File: config.mk
export PLATFORM = asap7
export DESIGN_NAME = led_bank_flat
export DESIGN_NICKNAME = d
export VERILOG_FILES = /design/src/rtl/led_bank_if.sv /design/src/rtl/led_bank.sv /design/src/flat_wrapper.sv
export SDC_FILE = /design/constraint.sdc
export NUM_CORES = 1
export LEC_CHECK = 0
export BUFFER_PORTS_ARGS = -buffer_cell BUFx4_ASAP7_75t_R
export CORE_UTILIZATION = 40
export CORNER = WC
export CTS_CLUSTER_DIAMETER = 50
export DETAILED_ROUTE_END_ITERATION = 10
export GPL_ROUTABILITY_DRIVEN = 0
export PLACE_DENSITY = 0.61
export SETUP_SLACK_MARGIN = 15.0
export SLEW_MARGIN = 15
export SYNTH_ARGS = -nofsm -noshare
export SYNTH_HDL_FRONTEND = slang
export SYNTH_SLANG_ARGS = --single-unit
File: constraint.sdc
# times in ps, capacitances in fF
create_clock -name clock -period 677 [get_ports clock]
set_input_delay 67.7 -clock clock [delete_from_list [all_inputs] [get_ports clock]]
set_output_delay 67.7 -clock clock [all_outputs]
set_load 2 [all_outputs]
File: src/rtl/led_bank_if.sv
// Instruction bus shared by the peripherals: a 12-bit instruction word plus its valid strobe.
// The master drives the bus and the peripheral consumes it through the slave modport.
interface led_bank_if;
  logic [11:0] inst;
  logic        inst_en;

  modport master (output inst, output inst_en);
  modport slave  (input  inst, input  inst_en);
endinterface

File: src/rtl/led_bank.sv
// Instruction-driven 8-bit LED bank with a per-bit hardware blink timed by an internal prescaler.
// Optional build macro LEDBANK_ERROR_OUT_EN adds an 'error' output that is high while in Error.
module led_bank #(
  parameter int BlinkWait = 25000000,
  parameter int BlinkSize = 25
) (
  input  logic        clock,
  input  logic        reset,
  led_bank_if.slave   bus,
  output logic [7:0]  leds
`ifdef LEDBANK_ERROR_OUT_EN
  ,
  output logic        error
`endif
);

  typedef enum logic [1:0] {
    ST_RESET = 2'd0,
    ST_READY = 2'd1,
    ST_ERROR = 2'd2
  } state_e;

  localparam logic [3:0] OpNop = 4'h0;
  localparam logic [3:0] OpLdv = 4'h1;
  localparam logic [3:0] OpLdb = 4'h2;
  localparam logic [3:0] OpTgl = 4'h3;
  localparam logic [3:0] OpClr = 4'h4;

  localparam logic [BlinkSize-1:0] WrapCount = BlinkSize'(BlinkWait - 1);

  state_e               state_q, state_d;
  logic [7:0]           value_q, value_d;
  logic [7:0]           mask_q, mask_d;
  logic [BlinkSize-1:0] prescaler_q, prescaler_d;
  logic                 phase_q, phase_d;

  logic [3:0] opcode;
  logic [7:0] imm;

  assign opcode = bus.inst[11:8];
  assign imm    = bus.inst[7:0];

  always_comb begin
    state_d     = state_q;
    value_d     = value_q;
    mask_d      = mask_q;
    prescaler_d = prescaler_q;
    phase_d     = phase_q;

    case (state_q)
      ST_RESET: begin
        state_d     = ST_READY;
        value_d     = 8'h00;
        mask_d      = 8'h00;
        prescaler_d = '0;
        phase_d     = 1'b0;
      end

      ST_READY: begin
        // The prescaler step is computed first so an instruction issued on the
        // wrap cycle still sees the new phase, and CLR below can override it.
        if (prescaler_q == WrapCount) begin
          prescaler_d = '0;
          phase_d     = ~phase_q;
        end else begin
          prescaler_d = prescaler_q + BlinkSize'(1);
        end

        if (bus.inst_en) begin
          case (opcode)
            OpNop: ;
            OpLdv: value_d = imm;
            OpLdb: mask_d  = imm;
            OpTgl: value_d = value_q ^ imm;
            OpClr: begin
              value_d     = 8'h00;
              mask_d      = 8'h00;
              prescaler_d = '0;
              phase_d     = 1'b0;
            end
            default: begin
              state_d     = ST_ERROR;
              value_d     = 8'h00;
              mask_d      = 8'h00;
              prescaler_d = '0;
              phase_d     = 1'b0;
            end
          endcase
        end
      end

      // Error is sticky, and the unused encoding collapses into it.
      default: begin
        state_d     = ST_ERROR;
        value_d     = 8'h00;
        mask_d      = 8'h00;
        prescaler_d = '0;
        phase_d     = 1'b0;
      end
    endcase
  end

  always_ff @(posedge clock) begin
    if (reset) begin
      state_q     <= ST_RESET;
      value_q     <= 8'h00;
      mask_q      <= 8'h00;
      prescaler_q <= '0;
      phase_q     <= 1'b0;
    end else begin
      state_q     <= state_d;
      value_q     <= value_d;
      mask_q      <= mask_d;
      prescaler_q <= prescaler_d;
      phase_q     <= phase_d;
    end
  end

  assign leds = value_q & ~(mask_q & {8{phase_q}});

`ifdef LEDBANK_ERROR_OUT_EN
  assign error = (state_q != ST_RESET) && (state_q != ST_READY);
`endif

endmodule
File: src/flat_wrapper.sv
// flat-port wrapper written by rule: the top's interface ports become plain ports
module led_bank_flat 
#(
  parameter int BlinkWait = 25000000,
  parameter int BlinkSize = 25
)
  (clock, reset, leds, bus_inst, bus_inst_en);
  led_bank_if bus_i ();
  input  logic clock;
  input  logic reset;
  output logic [7:0] leds;
  input wire logic [$bits(bus_i.inst)-1:0] bus_inst;
  input wire logic [$bits(bus_i.inst_en)-1:0] bus_inst_en;
  assign bus_i.inst = bus_inst;
  assign bus_i.inst_en = bus_inst_en;
  led_bank #(.BlinkWait(BlinkWait), .BlinkSize(BlinkSize)) u_core (.clock(clock), .reset(reset), .bus(bus_i), .leds(leds));
endmodule
==> results of run 1 <==
## layer usage
layer | vias up | share of wire (%)
M7 | - | 0
M2 | 1152 | 47
M4 | 17 | 5.3
M5 | 0 | 2.7
M1 | 908 | -
M3 | 76 | 44
M6 | 0 | 0
## synth_stat cells
master,instances
OAI21x1,7
OR5x1,2
OR3x2,1
INVx1,24
AND5x1,9
OR3x1,15
AOI21x1,1
OA211x2,4
AO21x1,16
DFFHQNx1,44
AND3x1,20
AND2x2,8
BUFx2,12
AND4x1,10
NOR2x1,17
NAND2x1,13
OR2x2,7
OR5x2,1
OA21x2,22
OR2x4,1
OR4x1,7
NOR3x1,1
XNOR2x2,1
BUFx6f,3
XOR2x2,5
## final cells by class
class | instances | area [µm²]
flip-flops and latches | 44 | 12.83
well taps | 64 | 1.866
inverters | 24 | 1.050
clock buffers | 7 | 1.006
fillers | 402 | 40.69
clock inverters | 1 | 0.07290
multi-input cells | 168 | 16.53
repair buffers | 25 | 2.464
## worst reg2reg max path: cells and delay by family, from the launching register on
kind / cells / stage delay [ps]
simple gates: 4 / 337
flops: 1 / 114
xor+xnor: 1 / 69
## kinds of logic after synthesis
logic type | Yosys count | synth area share (%)
buffers and inverters | 39 | 7.445
xor gates and xnor gates | 6 | 3.033
and+or+nand+nor | 112 | 33.18
DFF | 44 | 40.44
AOI/OAI and AO/OA | 50 | 15.90
## where the power goes
part           switching, mW  leakage (nW)  internal [mW]
Sequential          0.000349           111         0.0607
Combinational        0.00498           324        0.00382
Clock                 0.0204          19.9         0.0229
Total                 0.0258           455         0.0875
## repair_timing
| action | 4_1_cts | 5_1_grt |
|---|---|---|
| hold buffers | 1 | 0 |
| setup buffers | 0 | 0 |
| hold endpoints to repair | 1 | 0 |
| resized for setup | 0 | 0 |
## sequential cells by signal, summed over array words and instances, names as in the netlist
signal,count
u_core.state_q,2
u_core.value_q,8
u_core.mask_q,8
u_core.phase_q,1
u_core.prescaler_q,25
## layout by cell type (no fill, tap or decap), types with 5 or more instances in the layout
cell,n
AND2x2,8
AND3x1,20
AND4x1,10
AND5x1,9
AO21x1,16
BUFx2,8
BUFx4,22
DFFHQNx1,44
INVx1,24
NAND2x1,13
NOR2x1,17
OA21x2,22
OAI21x1,7
OR2x2,7
OR3x1,15
OR4x1,7
XOR2x2,5
## how the worst max path moves through the flow
stage,cells after the start,end,slack (ps),from
after floorplan,8,u_core.prescaler_q[21],175,u_core.prescaler_q[0]
after global placement,5,u_core.prescaler_q[18],154,u_core.prescaler_q[0]
after detailed placement,5,u_core.prescaler_q[18],149,u_core.prescaler_q[0]
after CTS,5,u_core.prescaler_q[18],140,u_core.prescaler_q[0]
after global routing,5,u_core.prescaler_q[18],126,u_core.prescaler_q[0]
final,5,u_core.prescaler_q[18],140,u_core.prescaler_q[0]
==> qor.csv, run 1 <==
stage;metric;value;unit
run;max-cap viol count;0;
global_route;M4 usage;1.939;%
global_route;grt total ovfl;0;
sta;Final period util;79.31;%
detailed_routing;Detail Route M4 WL;29;µm
floorplanning;Starting Density;41.46;%
detailed_routing;Vias/cell;6.465;
cells_and_area;fin area;35.82;µm²
sta;skew final;9.471;ps
cells_and_area;Layout area overhead;12.91;%
global_route;All-Layer GR Usage;5.761;%
power;total power;0.1137;mW
floorplanning;Vert. Die Dim;10.91;µm
detailed_routing;Routed WL;546;µm
clock_network;CTS clock-pin slew for the worst setup and hold paths;64;ps
cells_and_area;Post-Layout Cell Count;333;
power;Peak VDD IR;0.0009382;V
placed_design;DP Area;34.67;µm²
sta;final setup vio count;0;
floorplanning;core area;76.52;µm²
synth;Avg Inst Size Synth;0.1264;µm²
placed_design;post-placement setup slack;148.6;ps
outcome;status;finished clean;
sta;Final min period;536.9;ps
min_path;Hold Path Sink;u_core.state_q[1];
clock_network;clock sinks;44;
sta;PnR worst setup slack;140.1;ps
critical_path;Worst setup EP type;flip-flop;
detailed_routing;Initial DRC Count;47;
detailed_routing;TritonRoute pass-1 iters;2;
clock_network;# H-tree levels;2;
synth;Yosys reg bits;44;
synth;Mapped Cells;251;
critical_path;FF-to-FF setup slack;140;ps
sta;Max Slew Vio Count;0;
min_path;Hold Crit Class;input pin to flip-flop;
synth;top cells by area, synth;DFFHQNx1 40%, OA21x2 7.1%, AND3x1 5.5%, NOR2x1 4.7%, AO21x1 4.4%;
floorplanning;row cnt;32;
cells_and_area;Ant. Diodes;0;
sta;slew at the pin with the worst max-slew slack;123.8;ps
critical_path;Worst path top cell family by delay;simple AND/OR/NAND/NOR gates;
synth;Yosys cell types;25;
detailed_routing;wl on M2;259;µm
detailed_routing;drc violations;0;
synth;cell accounting for the most synthesized area;DFFHQNx1;
global_route;vias in the first global route;1956;
sta;setup tns final;0;ps
synth;Post-Syn Nets;266;
global_route;GR Layer Usage M3;10.04;%
critical_path;RR Startpoint;u_core.prescaler_q[0];
floorplanning;# IOs;23;
synth;synth warn;1;
global_route;busiest grt layer;M2;
placed_design;HPWL Detailed;379.4;µm
synth;top cell type's share of synthesized area;40.44;%
clock_network;CTS root buf;BUFx2;
critical_path;startpoint types;flip-flop;
critical_path;WS Path Type;flip-flop to flip-flop;
detailed_routing;Final ANT Viol Nets;0;
critical_path;Critical Path AT;602;ps
critical_path;Worst Path Buf+Inv;0;
critical_path;R2R cell count;5;
floorplanning;chip width;10.91;µm
cells_and_area;share of cells above drive strength 1;30.86;%
critical_path;CP max FO;10;
sta;fmax;1863;MHz
detailed_routing;drt wl/cell;1.640;µm
power;Pwr Density;3174;nW/µm²
min_path;hold_sp;reset;
critical_path;crit path cell chain;OR3x2 -> OR5x1 -> OR4x1 -> XOR2x2 -> AND2x2;
global_route;pin count of the biggest net entering global routing;26;
min_path;hold depth;3;
clock_network;Clock Path Buffers;2;
critical_path;Worst Path Required;742;ps
critical_path;Critical R2R Capture;u_core.prescaler_q[18];
global_route;M2 Use GR;14.49;%
floorplanning;Die ar.;118.9;µm²
sta;RSZ-0062 raised after global routing;no;
critical_path;Critical-path top delay cell;OR5x1;
detailed_routing;via count;2153;
synth;Seq/Total Area, Yosys;40.44;%
global_route;global-route wire length before repair;893;µm
detailed_routing;DR WL M3;242;µm
placed_design;Port-buffer cells;22;
power;Lkg Pwr;455.3;nW
synth;Synth Cell Area;31.73;µm²
cells_and_area;Layout Utilization;46.82;%
critical_path;CP max stage delay;117;ps
cells_and_area;Net count, final;283;
placed_design;Placed Cells;324;
sta;slew margin rel.;61.31;%
clock_network;clock latency on the worst-skew pair;84;ps
clock_network;CTS tree;done;
sta;Hold WS;15.13;ps
clock_network;TritonCTS Buffers;5;
sta;Final Hold Vio Count;0;
(Power assumes the default switching activity.)
==> run 2, diff against run 1 <==
- ABC_AREA: unset -> 1
- clock period: 677 -> 500 ps (I/O delays scaled with it)
==> run 2 against run 1 <==
Effect of this change:
- register-to-register slack got worse by 60 ps
- critical path type unchanged
- wire length is 15% higher
- die area grew 19%
- fmax is 28% higher
- critical path depth up 2
- sequential power is 38% higher
- clock skew grew 2.9 ps
- largest power group unchanged
==> qor.csv, run 2 <==
stage;metric;value;unit
cells_and_area;share of cells above drive strength 1;26.51;%
sta;skew final;12.37;ps
synth;Seq/Total Area, Yosys;32.91;%
placed_design;Port-buffer cells;22;
synth;Top FF cell, synth;DFFHQNx1;
synth;synth warn;1;
sta;Max Slew Vio Count;0;
sta;fmax;2382;MHz
critical_path;WS Path Type;flip-flop to flip-flop;
clock_network;clock latency on the worst-skew pair;88;ps
critical_path;startpoint types;flip-flop;
critical_path;Critical Path AT;480;ps
clock_network;CTS tree;done;
placed_design;Placed Cells;406;
cells_and_area;commonest cells after routing, fill and taps aside;51 x NAND2x1, 44 x DFFHQNx1, 42 x NOR2x1, 41 x INVx1, 25 x AOI21x1;
sta;final setup vio count;0;
power;Pwr Density;3880;nW/µm²
cells_and_area;max reg flops;25;
sta;Hold WS;6.641;ps
cells_and_area;commonest non-fill, non-tap cell in the layout;NAND2x1;
sta;Final period util;83.98;%
synth;Async SR Flop Fraction;0;%
synth;commonest cells in the netlist;51 x NAND2x1, 44 x DFFHQNx1, 42 x NOR2x1;
floorplanning;row cnt;36;
floorplanning;Starting Density;40.81;%
sta;slew margin rel.;38.66;%
detailed_routing;Initial DRC Count;30;
global_route;global-route wire length before repair;1068;µm
floorplanning;chip width;11.87;µm
cells_and_area;Biggest register;u_core.prescaler_q;
synth;Avg Inst Size Synth;0.1238;µm²
clock_network;Clock Path Buffers;2;
cells_and_area;Ant. Diodes;0;
detailed_routing;TritonRoute pass-1 iters;3;
clock_network;post-CTS setup buffer count;0;
global_route;vias in the first global route;2418;
placed_design;HPWL Detailed;473.1;µm
synth;Synth Cell Area;38.99;µm²
sta;Final min period;419.9;ps
floorplanning;# IOs;23;
global_route;pin count of the biggest net entering global routing;15;
critical_path;CP max FO;13;
synth;Yosys reg bits;44;
clock_network;clock sinks;44;
sta;setup tns final;0;ps
synth;Post-Syn Nets;330;
synth;most frequent cell after synthesis;NAND2x1;
detailed_routing;Routed WL;627;µm
floorplanning;Vert. Die Dim;11.87;µm
run;max-cap viol count;0;
floorplanning;core area;95.53;µm²
floorplanning;Die ar.;140.9;µm²
power;total power;0.1733;mW
detailed_routing;drt wl/cell;1.496;µm
detailed_routing;drc violations;0;
critical_path;Worst Path Required;560;ps
sta;slew at the pin with the worst max-slew slack;196.3;ps
critical_path;Worst setup EP type;flip-flop;
detailed_routing;via count;2408;
cells_and_area;Net count, final;361;
synth;cell accounting for the most synthesized area;DFFHQNx1;
sta;RSZ-0062 raised after global routing;no;
synth;top cell type's share of synthesized area;32.91;%
power;Peak VDD IR;0.001709;V
global_route;grt total ovfl;0;
synth;Yosys cell types;23;
outcome;status;finished clean;
synth;top cells by area, synth;DFFHQNx1 33%, NAND2x1 11%, NOR2x1 9.4%, AOI21x1 7.5%, INVx1 4.6%;
sta;Final Hold Vio Count;0;
detailed_routing;Vias/cell;5.747;
cells_and_area;Layout area overhead;14.58;%
clock_network;CTS clock-pin slew for the worst setup and hold paths;74;ps
power;Lkg Pwr;503.0;nW
detailed_routing;Final ANT Viol Nets;0;
cells_and_area;Post-Layout Cell Count;419;
global_route;All-Layer GR Usage;6.013;%
min_path;Hold Crit Class;input pin to flip-flop;
synth;Mapped Cells;315;
clock_network;TritonCTS Buffers;5;
clock_network;# H-tree levels;2;
cells_and_area;biggest regs;u_core.prescaler_q: 25 flops, u_core.mask_q: 8 flops, u_core.value_q: 8 flops;
clock_network;CTS root buf;BUFx2;
==> run 2: final timing paths <==
path              depth (start not counted)  slack (ps)                   start                     end
setup / recovery                          7          80   u_core.prescaler_q[3]  u_core.prescaler_q[19]
hold / removal                            4           7             bus_inst[5]       u_core.value_q[5]
setup reg to reg                          7          80   u_core.prescaler_q[3]  u_core.prescaler_q[19]
hold reg to reg                           2          96  u_core.prescaler_q[24]  u_core.prescaler_q[24]
==> run 2: cell type report <==
type                       count  area (µm²)
timing repair buffer          33       3.047
tap                           72       2.100
multi-input combinational    220       23.49
clock buffer                   8       1.356
inverter                      42       1.852
sequential                    44       12.83
fill                         525       50.86
==> run 2: where the power goes <==
part / leakage (nW) / switching (mW) / internal (mW)
Sequential: 112 / 0.000888 / 0.0833
Clock: 26.4 / 0.0282 / 0.0422
Combinational: 365 / 0.0105 / 0.00769
==> run 2: what timing repair did <==
action / CTS / global route
setup endpoints to repair: 0 / 0
gates resized for setup: 0 / 0
endpoints found under the hold margin: 2 / 3
hold buffers: 2 / 3
==> run 2: logic make-up after synthesis <==
family | Yosys count | synth area share (%)
flip-flops | 44 | 32.91
XOR/XNOR | 14 | 5.759
buffers and inverters | 51 | 6.844
AO/OA/AOI/OAI | 55 | 15.33
AND/OR/NAND/NOR | 151 | 39.15
==> run 2: worst max-delay path: stages, from the launching register on <==
cell	delay (ps)
DFFHQNx1	116
NOR2x2	35
NAND3x2	52
NOR2x2	30
NAND2x1	36
OAI21x1	22
BUFx2	71
AOI21x1	30
==> run 2: through the flow <==
stage / cell area [µm²] / utilization, % / setup WS (ps)
finish: 44.67 / 46.76 / 80.12
CTS: 44.45 / 46.54 / 74.57
global route: 44.67 / 46.76 / 57.64
detailed placement: 42.95 / 44.96 / 90.95
global placement: 42.95 / 44.96 / 95.08
floorplan: 38.99 / - / 108.7
==> run 2: metal layers <==
layer	share of wire, %	wire, µm	vias up	global-route usage (%)
M7	0	0	-	0
M6	0	0	0	0
M5	3.2	20	0	2.169
M4	4.0	25	18	1.716
M3	47	296	55	11.58
M2	45	284	1290	13.91
M1	-	-	1045	-
==> run 3, diff against run 2 <==
- ABC_AREA: 1 -> 0
- PLACE_DENSITY: 0.61 -> 0.64
- clock period: 500 -> 351 ps (I/O delays scaled with it)
==> run 3 against run 2 <==
Effect of this change:
- the flow now finishes with violations (negative setup slack)
- wire length down 2.2%
- via count up 2.8%
- worst setup slack worse by 180 ps
- sequential power up 40%
==> qor.csv, run 3 (synthesized netlist as in run 1, its figures left out) <==
stage;metric;value;unit
cells_and_area;Biggest register;u_core.prescaler_q;
cells_and_area;fin area;40.96;µm²
critical_path;FF-to-FF setup slack;-101;ps
cells_and_area;Net count, final;345;
critical_path;CP max FO;5;
power;Pwr Density;4877;nW/µm²
clock_network;clock sinks;44;
cells_and_area;commonest non-fill, non-tap cell in the layout;BUFx2;
detailed_routing;Routed WL;613;µm
detailed_routing;via count;2476;
placed_design;HPWL Detailed;429.6;µm
placed_design;Port-buffer cells;22;
sta;RSZ-0062 raised after global routing;yes;
detailed_routing;TritonRoute pass-1 iters;3;
detailed_routing;wl on M2;269;µm
detailed_routing;drt wl/cell;1.552;µm
detailed_routing;Initial DRC Count;59;
critical_path;crit path cell chain;OR4x1 -> OR5x1 -> OR4x1 -> BUFx3 -> OAI21x1 -> AND3x1;
critical_path;Critical R2R Capture;u_core.prescaler_q[22];
clock_network;Clock Path Buffers;2;
critical_path;CP endpoint;u_core.prescaler_q[22];
sta;skew final;7.847;ps
global_route;grt total ovfl;0;
detailed_routing;drc violations;0;
cells_and_area;commonest cells after routing, fill and taps aside;57 x BUFx2, 43 x DFFHQNx1, 24 x INVx1, 22 x OA21x2, 20 x AND3x1;
critical_path;Critical Path AT;513;ps
power;Lkg Pwr;589.8;nW
sta;Max Slew Vio Count;0;
floorplanning;Vert. Die Dim;10.91;µm
cells_and_area;Ant. Diodes;0;
sta;fmax;2211;MHz
placed_design;DP Area;38.33;µm²
critical_path;R2R cell count;6;
floorplanning;row cnt;32;
clock_network;clock latency on the worst-skew pair;82;ps
sta;slew margin rel.;70.41;%
global_route;global-route wire length before repair;1011;µm
floorplanning;# IOs;23;
floorplanning;Starting Density;41.46;%
critical_path;RR Startpoint;u_core.prescaler_q[5];
sta;Final Hold Vio Count;0;
global_route;vias in the first global route;2341;
sta;final setup vio count;26;
floorplanning;Die ar.;118.9;µm²
critical_path;CP max stage delay;93;ps
clock_network;TritonCTS Buffers;5;
global_route;pin count of the biggest net entering global routing;17;
critical_path;Critical-path top delay cell;OR5x1;
run;max-cap viol count;0;
cells_and_area;Layout area overhead;29.09;%
critical_path;crit-path most repeated cell;OR4x1;
cells_and_area;max reg flops;25;
floorplanning;chip width;10.91;µm
critical_path;Worst setup EP type;flip-flop;
detailed_routing;uppermost layer routed;M5;
clock_network;CTS tree;done;
outcome;failing checks;negative setup slack;
clock_network;# H-tree levels;2;
critical_path;CP startpoint;u_core.prescaler_q[5];
detailed_routing;Detail Route M4 WL;33;µm
floorplanning;core area;76.52;µm²
sta;Final min period;452.2;ps
sta;Hold WS;8.872;ps
sta;slew at the pin with the worst max-slew slack;94.70;ps
critical_path;startpoint types;flip-flop;
sta;Final period util;128.8;%
detailed_routing;DR WL M3;287;µm
cells_and_area;biggest regs;u_core.prescaler_q: 25 flops, u_core.mask_q: 8 flops, u_core.value_q: 8 flops;
min_path;Hold Crit Class;input pin to flip-flop;
detailed_routing;Vias/cell;6.268;
clock_network;CTS clock-pin slew for the worst setup and hold paths;60;ps
sta;PnR worst setup slack;-101.2;ps
critical_path;Worst Path Required;412;ps
outcome;status;finished, violations left;
cells_and_area;share of cells above drive strength 1;44.11;%
clock_network;CTS root buf;BUFx2;
global_route;All-Layer GR Usage;6.405;%
detailed_routing;Final ANT Viol Nets;0;
power;Peak VDD IR;0.001451;V
critical_path;WS Path Type;flip-flop to flip-flop;
==> run 3: changes by cell type in the layout (fill, tap and decap cells not counted), sizes merged, moves of 12 or more <==
cell / previous run / this run
NAND2: 51 / 13
BUF: 41 / 94
NOR2: 46 / 17
OR3: 3 / 16
AND2: 20 / 8
AOI21: 25 / 1
INV: 42 / 25
OA21: 10 / 22
AND3: 7 / 20
NAND3: 12 / 0
==> run 3: metrics by stage <==
step                      worst slack (ps)  TNS (ps)  instances  utilization (%)  power (mW)
after global placement              -94.32     -1680        370            50.10      0.1417
after floorplan                     -150.0     -1788        251                -      0.1344
after CTS                           -99.97     -2163        387            52.61      0.2000
final                               -101.2     -2280        395            53.53      0.1998
after global routing                -115.4     -2586        395            53.53      0.2054
after detailed placement            -100.7     -1712        370            50.10      0.1418
==> run 3: cell type report <==
cell class	instances	area, µm²
well taps	64	1.866
flip-flops and latches	44	12.85
fillers	412	35.56
multi-input cells	168	16.53
clock inverters	1	0.07290
inverters	24	1.050
clock buffers	7	0.6415
repair buffers	87	7.946
==> run 3: repair_timing <==
item                                   CTS  global route
resized for setup                       24             5
pin swaps                                6             2
setup buffers                            7             4
cloned                                   0             1
hold buffers                             2             3
endpoints found under the hold margin    2             3
setup endpoints to repair               34            34
==> run 3: per-layer routing <==
| metal | up-vias | global-route usage (%) |
|---|---|---|
| M1 | 1032 | - |
| M5 | 0 | 2.569 |
| M3 | 99 | 11.93 |
| M2 | 1323 | 15.37 |
| M6 | 0 | 0 |
| M4 | 22 | 1.371 |
| M7 | - | 0 |
==> run 3: worst min path at each step <==
stage	startpoint	endpoint	slack, ps	cells after the start
global route	bus_inst[5]	u_core.value_q[5]	0.3	3
finish	reset	u_core.state_q[0]	9	4
detailed placement	reset	u_core.state_q[1]	61	2
global placement	reset	u_core.state_q[1]	61	2
floorplan	reset	u_core.state_q[1]	26	1
CTS	bus_inst[6]	u_core.value_q[6]	4	3
==> run 3: report_power, final <==
group	switching [mW]	internal, mW	total, mW
Sequential	0.000388	0.117	0.118
Combinational	0.0108	0.00999	0.0213
Clock	0.0369	0.0240	0.0609
Total	0.0482	0.151	0.200
==> run 3: worst max-delay path: cells and delay by family (launching register included) <==
kind,cells,cell delay [ps]
AND/OR/NAND/NOR,4,280
flip-flops,1,92
buffers and inverters,1,43
AO/OA/AOI/OAI,1,17
